==> config.mk <==
export PLATFORM = asap7
export DESIGN_NAME = imem_loader_flat
export DESIGN_NICKNAME = d
export VERILOG_FILES = /design/src/rtl/imem_loader_if.sv /design/src/rtl/imem_loader.sv /design/src/flat_wrapper.sv
export SDC_FILE = /design/constraint.sdc
export NUM_CORES = 1
export LEC_CHECK = 0
export BUFFER_PORTS_ARGS = -buffer_cell BUFx4_ASAP7_75t_R
export CAP_MARGIN = 25
export CORE_MARGIN = 1
export CORE_UTILIZATION = 55
export CORNER = TC
export DETAILED_ROUTE_END_ITERATION = 7
export PLACE_DENSITY = 0.88
export SETUP_SLACK_MARGIN = 2.0
export SLEW_MARGIN = 20
export SYNTH_ARGS = -nofsm -noshare
export SYNTH_HDL_FRONTEND = slang
export SYNTH_SLANG_ARGS = --single-unit
==> constraint.sdc <==
# times in ps, capacitances in fF
create_clock -name clk -period 828 [get_ports clk]
set_clock_uncertainty 15 [all_clocks]
set_input_delay 82.8 -clock clk [delete_from_list [all_inputs] [get_ports clk]]
set_output_delay 82.8 -clock clk [all_outputs]
set_load 5 [all_outputs]
==> src/rtl/imem_loader_if.sv <==
// Host-stream, control and instruction-memory byte-write signals of the imem_loader.
// The master side is the host/control logic; the slave side is the loader itself.
interface imem_loader_if #(
  parameter int unsigned CNT_W = 16
);
  logic             start;
  logic [31:0]      base_addr;
  logic [CNT_W-1:0] word_count;
  logic             s_valid;
  logic [31:0]      s_data;
  logic             s_ready;
  logic             mem_we;
  logic [31:0]      mem_addr;
  logic [7:0]       mem_wdata;
  logic             busy;
  logic             cpu_hold;
  logic             done;
  logic             error;

  modport master (
    output start, base_addr, word_count, s_valid, s_data,
    input  s_ready, mem_we, mem_addr, mem_wdata, busy, cpu_hold, done, error
  );

  modport slave (
    input  start, base_addr, word_count, s_valid, s_data,
    output s_ready, mem_we, mem_addr, mem_wdata, busy, cpu_hold, done, error
  );
endinterface

==> src/rtl/imem_loader.sv <==
// Streams 32-bit host words into the byte-wide instruction memory, little-endian,
// one byte per cycle, holding the CPU off and rejecting bad loads up front.
module imem_loader #(
  parameter int unsigned MEM_SIZE = 256,
  parameter int unsigned CNT_W    = 16
) (
  input logic         clk,
  input logic         rst_n,
  imem_loader_if.slave bus
);

  localparam logic [2:0] S_IDLE      = 3'd0;
  localparam logic [2:0] S_WAIT_WORD = 3'd1;
  localparam logic [2:0] S_WR_B0     = 3'd2;
  localparam logic [2:0] S_WR_B1     = 3'd3;
  localparam logic [2:0] S_WR_B2     = 3'd4;
  localparam logic [2:0] S_WR_B3     = 3'd5;
  localparam logic [2:0] S_DONE      = 3'd6;

  logic [2:0]       state,     state_nxt;
  logic [31:0]      cur_addr,  cur_addr_nxt;
  logic [CNT_W-1:0] remaining, remaining_nxt;
  logic [31:0]      word,      word_nxt;
  logic             error_q,   error_nxt;

  logic             mem_we_q,    mem_we_nxt;
  logic [31:0]      mem_addr_q,  mem_addr_nxt;
  logic [7:0]       mem_wdata_q, mem_wdata_nxt;

  logic [33:0]      end_addr;
  logic             load_ok;

  // 34-bit sum so a huge base or count can never wrap back into range.
  assign end_addr = {2'b00, bus.base_addr} + 34'({bus.word_count, 2'b00});
  assign load_ok  = (bus.base_addr[1:0] == 2'b00) && (end_addr <= 34'(MEM_SIZE));

  // NOTE: every variable assigned in an always_comb gets a default first, so no path
  // leaves it unassigned and no latch is inferred.
  always_comb begin
    state_nxt     = state;
    cur_addr_nxt  = cur_addr;
    remaining_nxt = remaining;
    word_nxt      = word;
    error_nxt     = error_q;

    case (state)
      S_IDLE: begin
        if (bus.start) begin
          error_nxt = 1'b0;
          if (!load_ok) begin
            error_nxt = 1'b1;
          end else if (bus.word_count == '0) begin
            state_nxt = S_DONE;
          end else begin
            cur_addr_nxt  = bus.base_addr;
            remaining_nxt = bus.word_count;
            state_nxt     = S_WAIT_WORD;
          end
        end
      end
      S_WAIT_WORD: begin
        if (bus.s_valid) begin
          word_nxt  = bus.s_data;
          state_nxt = S_WR_B0;
        end
      end
      S_WR_B0: state_nxt = S_WR_B1;
      S_WR_B1: state_nxt = S_WR_B2;
      S_WR_B2: state_nxt = S_WR_B3;
      S_WR_B3: begin
        cur_addr_nxt  = cur_addr + 32'd4;
        remaining_nxt = remaining - CNT_W'(1);
        state_nxt     = (remaining == CNT_W'(1)) ? S_DONE : S_WAIT_WORD;
      end
      S_DONE:  state_nxt = S_IDLE;
      default: state_nxt = S_IDLE;
    endcase
  end

  // Write port is registered: decode it from the state being entered so the
  // byte appears on the bus for exactly the cycle spent in WR_Bk.
  always_comb begin
    mem_we_nxt    = 1'b0;
    mem_addr_nxt  = '0;
    mem_wdata_nxt = '0;
    case (state_nxt)
      S_WR_B0: begin
        mem_we_nxt    = 1'b1;
        mem_addr_nxt  = cur_addr_nxt;
        mem_wdata_nxt = word_nxt[7:0];
      end
      S_WR_B1: begin
        mem_we_nxt    = 1'b1;
        mem_addr_nxt  = cur_addr_nxt + 32'd1;
        mem_wdata_nxt = word_nxt[15:8];
      end
      S_WR_B2: begin
        mem_we_nxt    = 1'b1;
        mem_addr_nxt  = cur_addr_nxt + 32'd2;
        mem_wdata_nxt = word_nxt[23:16];
      end
      S_WR_B3: begin
        mem_we_nxt    = 1'b1;
        mem_addr_nxt  = cur_addr_nxt + 32'd3;
        mem_wdata_nxt = word_nxt[31:24];
      end
      default: ;
    endcase
  end

  // NOTE: sequential state uses non-blocking assignments so every flop samples
  // the pre-edge values, independent of statement order.
  always_ff @(posedge clk or negedge rst_n) begin
    if (!rst_n) begin
      state       <= S_IDLE;
      cur_addr    <= '0;
      remaining   <= '0;
      word        <= '0;
      error_q     <= 1'b0;
      mem_we_q    <= 1'b0;
      mem_addr_q  <= '0;
      mem_wdata_q <= '0;
    end else begin
      state       <= state_nxt;
      cur_addr    <= cur_addr_nxt;
      remaining   <= remaining_nxt;
      word        <= word_nxt;
      error_q     <= error_nxt;
      mem_we_q    <= mem_we_nxt;
      mem_addr_q  <= mem_addr_nxt;
      mem_wdata_q <= mem_wdata_nxt;
    end
  end

  // s_ready depends on state alone so the host never sees a combinational loop.
  assign bus.s_ready   = (state == S_WAIT_WORD);
  assign bus.busy      = (state != S_IDLE);
  assign bus.cpu_hold  = (state != S_IDLE);
  assign bus.done      = (state == S_DONE);
  assign bus.error     = error_q;
  assign bus.mem_we    = mem_we_q;
  assign bus.mem_addr  = mem_addr_q;
  assign bus.mem_wdata = mem_wdata_q;

endmodule

==> src/flat_wrapper.sv <==
// flat-port wrapper written by rule: the top's interface ports become plain ports
module imem_loader_flat 
#(
  parameter int unsigned MEM_SIZE = 256,
  parameter int unsigned CNT_W    = 16
)
  (clk, rst_n, bus_start, bus_base_addr, bus_word_count, bus_s_valid, bus_s_data, bus_s_ready, bus_mem_we, bus_mem_addr, bus_mem_wdata, bus_busy, bus_cpu_hold, bus_done, bus_error);
  imem_loader_if #(.CNT_W(CNT_W)) bus_i ();
  input logic clk;
  input logic rst_n;
  input wire logic [$bits(bus_i.start)-1:0] bus_start;
  input wire logic [$bits(bus_i.base_addr)-1:0] bus_base_addr;
  input wire logic [$bits(bus_i.word_count)-1:0] bus_word_count;
  input wire logic [$bits(bus_i.s_valid)-1:0] bus_s_valid;
  input wire logic [$bits(bus_i.s_data)-1:0] bus_s_data;
  output wire logic [$bits(bus_i.s_ready)-1:0] bus_s_ready;
  output wire logic [$bits(bus_i.mem_we)-1:0] bus_mem_we;
  output wire logic [$bits(bus_i.mem_addr)-1:0] bus_mem_addr;
  output wire logic [$bits(bus_i.mem_wdata)-1:0] bus_mem_wdata;
  output wire logic [$bits(bus_i.busy)-1:0] bus_busy;
  output wire logic [$bits(bus_i.cpu_hold)-1:0] bus_cpu_hold;
  output wire logic [$bits(bus_i.done)-1:0] bus_done;
  output wire logic [$bits(bus_i.error)-1:0] bus_error;
  assign bus_i.start = bus_start;
  assign bus_i.base_addr = bus_base_addr;
  assign bus_i.word_count = bus_word_count;
  assign bus_i.s_valid = bus_s_valid;
  assign bus_i.s_data = bus_s_data;
  assign bus_s_ready = bus_i.s_ready;
  assign bus_mem_we = bus_i.mem_we;
  assign bus_mem_addr = bus_i.mem_addr;
  assign bus_mem_wdata = bus_i.mem_wdata;
  assign bus_busy = bus_i.busy;
  assign bus_cpu_hold = bus_i.cpu_hold;
  assign bus_done = bus_i.done;
  assign bus_error = bus_i.error;
  imem_loader #(.MEM_SIZE(MEM_SIZE), .CNT_W(CNT_W)) u_core (.clk(clk), .rst_n(rst_n), .bus(bus_i));
endmodule
* Word-level counts from Yosys, hierarchy flattened
Index checks and enable logic that the tools add are counted.
Operators by class: add/subtract/negate cells 6, magnitude comparators 1, reduce and logical (&&, ||, !) cells 9, equal/unequal tests 14, muxes and demuxes 20
Operators by type and width (count):
- $mux 32 | 5
- $pmux 32 s4 | 1
- $add 32x2->32 const B | 2
- $pmux 32 s2 | 1
- $mux 16 | 3
- $le 34x9->1 const B | 1
- $add 32x18->33 | 1
- $add 32x1->32 const B | 1
- $add 32x3->32 const B | 1
- $pmux 16 s2 | 1
- $pmux 8 s4 | 1
- $pmux 3 s6 | 1
- $eq 16x1->1 const B | 1
- $logic_not 16->1 | 1
- $sub 16x1->16 const B | 1
- $eq 3x3->1 const B | 5
- $mux 3 | 5
- $eq 3x2->1 const B | 4
- $ne 2x2->1 const B | 2
- $reduce_and 4->1 | 1
- $reduce_or 4->1 | 1
- $eq 3x1->1 const B | 1
- $logic_not 3->1 | 1
- $reduce_bool 3->1 | 1
- other kinds (6) | 7
Word-level totals: word-level logic and storage cells 58, input port bits 84, flip-flop bits (word level) 125

* Longest topological paths before layout
depth in word-level cells 9, depth in mapped cells 21, gate-level depth less buffers 16

* Worst setup path after synthesis
OpenSTA, ideal clock, no wires.
path kind input-to-reg, from input bus_base_addr[4], to register u_core.mem_addr_q[27] (netlist: u_core.bus.mem_addr[27]), slack 77.7 ps, required time 785.3 ps, cell stages on the path 20, arrival 707.6 ps, cells stage by stage BUFx3 -> AO32x1 -> AO21x2 -> AO21x1 -> AO221x2 -> AO21x2 -> AND4x1 -> AO21x1 -> BUFx2 -> AND3x1 -> BUFx6f -> BUFx2 -> AND2x2 -> NOR2x1 -> FAx1 -> AO221x1 -> OR4x2 -> OR5x1 -> AO221x1 -> NAND3x1
Between the ends: longest elaborated chain between the ends 8, elaborated cells on any way between the ends 18
RTL lines:
- start, declared | line flat_wrapper.sv:12 | input wire logic [$bits(bus_i.base_addr)-1:0] bus_base_addr;
- $add 32x18->33 * | line imem_loader.sv:34 | assign end_addr = {2'b00, bus.base_addr} + 34'({bus.word_count, 2'b00});
- $le 34x9->1 * | line imem_loader.sv:35 | assign load_ok = (bus.base_addr[1:0] == 2'b00) && (end_addr <= 34'(MEM_SIZE));
- $logic_and 1x1->1 * | line imem_loader.sv:35
- $mux 32 * | line imem_loader.sv:50 | if (!load_ok) begin
- $mux 32 * | line imem_loader.sv:48 | if (bus.start) begin
- $pmux 32 s2 * | line imem_loader.sv:46 | case (state)
- named net u_core.cur_addr_nxt[0] | line imem_loader.sv:21 | logic [31:0] cur_addr, cur_addr_nxt;
- $add 32x2->32, or another cell as far along | line imem_loader.sv:104 | mem_addr_nxt = cur_addr_nxt + 32'd3;
- $pmux 32 s4 * | line imem_loader.sv:86 | case (state_nxt)
- named net u_core.mem_addr_nxt[27] | line imem_loader.sv:27 | logic [31:0] mem_addr_q, mem_addr_nxt;
- end signal, assigned | line imem_loader.sv:130 | mem_addr_q <= mem_addr_nxt;
- end, declared | line imem_loader.sv:27
The timed path passes the listed nets; every way through them passes the cells marked *. A chain may end at the register's enable or synchronous reset.

* Worst setup path after layout
from register u_core.cur_addr[2], to register u_core.mem_addr_q[30] (netlist: u_core.bus.mem_addr[30])
Between the ends: elaborated cells on any way between the ends 9
RTL lines:
- start, declared | line imem_loader.sv:21
- start signal, assigned | line imem_loader.sv:125 | cur_addr <= cur_addr_nxt;
- $add 32x3->32 * | line imem_loader.sv:71 | cur_addr_nxt = cur_addr + 32'd4;
- $pmux 32 s2 * | line imem_loader.sv:46
- named net u_core.cur_addr_nxt[27] | line imem_loader.sv:21
- $add 32x2->32, or another cell as far along | line imem_loader.sv:104
- $pmux 32 s4 * | line imem_loader.sv:86
- named net u_core.mem_addr_nxt[30] | line imem_loader.sv:27
Marks and branches as above.

==> impl_metrics.toml <==
[timing]
drv_slew = 0
worst_slew_pin_slew_ps = 232
rsz0062_at_grt = "no"
period_share_pct = 87.1
maxSlewHeadroom_pct = 27.5
hold_violations = 0
layout_min_cycle_time_ps = 721
fmax_mhz = 1390
setup_viol_count_final = 0
tns_ps = 0

[yosys]
yosysWarnings = 1
synth_top_area_cell = "DFFASRHQNx1"
synthArstFlopShare_pct = 100
syn_inst = 1087
ys.flop_type = "DFFASRHQNx1"
synth_cell_types = 49
netlist_area_um2 = 141
avgSynthCellArea_um2 = 0.129
netlist_top_cells_area = "DFFASRHQNx1, AO21x1, OA21x2"
ys_seq_elements = 117
synth_top_area_share_pct = 31.5
yosysSeqAreaShare_pct = 31.5

[floorplan]
ioPinCount = 130
dieArea_um2 = 324
die_width_um = 18.0
core.rowCount = 58
fp.coreArea_um2 = 249
initial_core_util_pct = 56.4
die_y_um = 18.0

[detailed_routing]
wl_m3_mm = 1.67
routed_wl_mm = 3.26
drt-pass1-iter-count = 6
route.detailed.drc = 0
via_per_inst = 8.09
vias = 11500
wl_per_cell_um = 2.28
drtIter0Drc = 399
top_layer_used = "M6"
wl_m2_mm = 1.01
ant_nets = 0
wl_m4_um = 503

[power_and_ir_drop]
combPwrFrac_pct = 21.2
p_seq_share_pct = 32.8
leakagePower_nw = 144
power_frac_clock_pct = 45.9
power.density_nw_per_um2 = 2570
peakVddDrop_uv = 1960
design_power_total_w = 0.000421
internal-power_w = 0.000287
switching_share_pct = 31.8
p_switching_w = 0.000134

[critical_path]
path_common_cell = "OR5x1"
start_kind = "flop"
cp_num_cells = 14
cp_max_fo = 7
reg2reg_depth = 14
cp_top_family = "simple AND/OR/NAND/NOR gates"
cp_cell_sequence = "OR3x1 -> OR5x1 -> OR5x1 -> OR5x1 -> OR4x1 -> OR4x1 -> XOR2x2 -> OAI21x1 -> INVx1 -> OA211x2 -> AND4x1 -> AND4x1 -> AO221x1 -> OA21x2"
cp.arrival_ps = 772
worstSetupEndpointType = "flop"
crit_buf_inv = 1
max_stage_delay_ps = 85
criticalPathCategory = "reg2reg"
crit_path_top_delay_cell = "DFFASRHQNx1"
cp.required_ps = 878
reg2reg_slack_ps = 107

[final_layout]
final_common_cell = "BUFx4"
drive_above_1_share_pct = 33.8
area_growth_pct = 16.6
nFillCells = 1248
layout_common_cells = "BUFx4, DFFASRHQNx1, TIEHIx1, INVx1, AO21x1"
num_antenna_cells = 0
fin_nets = 1384

[clocking]
cts_setup_buffers = 0
htreeDepth = 4
cts-root-buf = "BUFx4"
cts_buffer_depth = 2
clk_pin_slew_worst_paths_ps = 16
ctsResizeCount = 0
cts_tree = "built"
insertion_delay_ps = 88
cts_buffers = 17
clock_sinks = 117

[placement]
port_buffers = 129
routabilityCongestion = 0.632
hpwlAfterDp_mm = 2.51

[global_routing]
gr-total-overflow = 0
grt_max_degree = 69
grt_pass1_vias = 10100
grt_first_pass_wirelength_mm = 5.07
grt.total_usage_pct = 12.0

[min_path]
hp-class = "in2async"

[status]
status = "finished, final reports clean"

[run]
maxCapViolations = 0
==> per-stage QoR <==
stage	hold WS, ps	utilization, %	setup WS, ps	cell area, um2	instances
global placement	46.9	63.3	70.7	158	1395
global route	9.76	65.7	96.0	164	1428
detailed placement	47.5	63.3	63.0	158	1395
finish	12.0	65.7	107	164	1428
floorplan	44.0	-	77.7	146	1203
CTS	3.47	65.7	118	164	1427
==> metal layers <==
metal / GRT usage, % / vias to the layer above
M1: - / 4251
M2: 26.9 / 6106
M3: 25.6 / 1082
M4: 3.29 / 106
M5: 2.39 / 4
M6: 0 / 0
M7: 0 / -
==> timing repair <==
item / CTS / global route
hold endpoints to repair: 0 / 2
endpoints found under the setup margin: 0 / 0
hold buffers: 0 / 1
==> cell type report <==
class                   instances  area (um2)  area share [%]
clock inverters                12        1.97            1.20
well taps                     116        3.38            2.06
flip-flops and latches        117        44.4            27.1
repair buffers                136        13.8            8.40
multi-input cells             803        86.7            52.9
clock buffers                  20        3.95            2.41
tie cells                     117        5.12            3.12
inverters                     107        4.72            2.88
==> power by group through the flow <==
| stage | Sequential, W | Clock (W) | Combinational, W |
|---|---|---|---|
| finish | 0.000138 | 0.000193 | 0.0000893 |
| CTS | 0.000138 | 0.000194 | 0.0000885 |
| detailed placement | 0.000141 | 0 | 0.0000882 |
| floorplan | 0.000141 | 0 | 0.0000662 |
| global route | 0.000138 | 0.000200 | 0.0000930 |
| global placement | 0.000141 | 0 | 0.0000872 |
==> path summary, 6_finish.rpt <==
check | startpoint | to
max | u_core.cur_addr[2] | u_core.bus.mem_addr[30]
min | rst_n | u_core.remaining[1]
max reg2reg | u_core.cur_addr[2] | u_core.bus.mem_addr[30]
min reg2reg | u_core.remaining[15] | u_core.remaining[15]
max in group asynchronous | rst_n | u_core.bus.mem_wdata[5]
min in group clk | bus_s_data[18] | u_core.word[18]
==> cell families (layout without fill, tap and decap cells) <==
logic type,count (synthesis),in the layout,share of synthesized area (%)
AOI/OAI and AO/OA,320,320,26.5
xor gates and xnor gates,44,44,5.03
adders and majority gates,10,10,0.985
buffers and inverters,166,275,6.78
DFF,117,117,31.5
other,1,117,0.0311
and+or+nand+nor,429,429,29.1
==> sequential cells by signal, summed over array words and instances (netlist names) <==
| signal | count |
|---|---|
| u_core.bus.mem_addr | 32 |
| u_core.cur_addr | 32 |
| u_core.word | 24 |
| u_core.remaining | 16 |
| u_core.bus.mem_wdata | 8 |
| u_core.state | 3 |
| u_core.bus.error | 1 |
| u_core.bus.mem_we | 1 |
==> synthesized netlist by cell type, types with 2 or more instances <==
library cell,number
DFFASRHQNx1,117
INVx1,104
AO21x1,90
OA21x2,73
AND3x1,65
NAND2x1,65
AND2x2,64
BUFx2,48
AND4x1,42
NOR2x1,42
OR3x1,41
OR2x2,29
XOR2x2,29
OR4x1,27
AOI21x1,26
OAI21x1,24
AO221x1,20
OA211x2,20
AND5x1,15
OR5x1,15
XNOR2x2,14
AO32x1,12
NOR3x1,11
MAJx2,9
NAND3x1,8
AO22x1,7
AO31x2,6
AOI22x1,6
BUFx6f,6
OAI22x1,6
AO211x2,5
AO222x2,5
AOI211x1,5
BUFx3,5
OA22x2,4
AO21x2,3
INVx2,3
OA31x2,3
AOI221x1,2
OR3x2,2
Note: power is estimated with default switching activity, not from simulation.
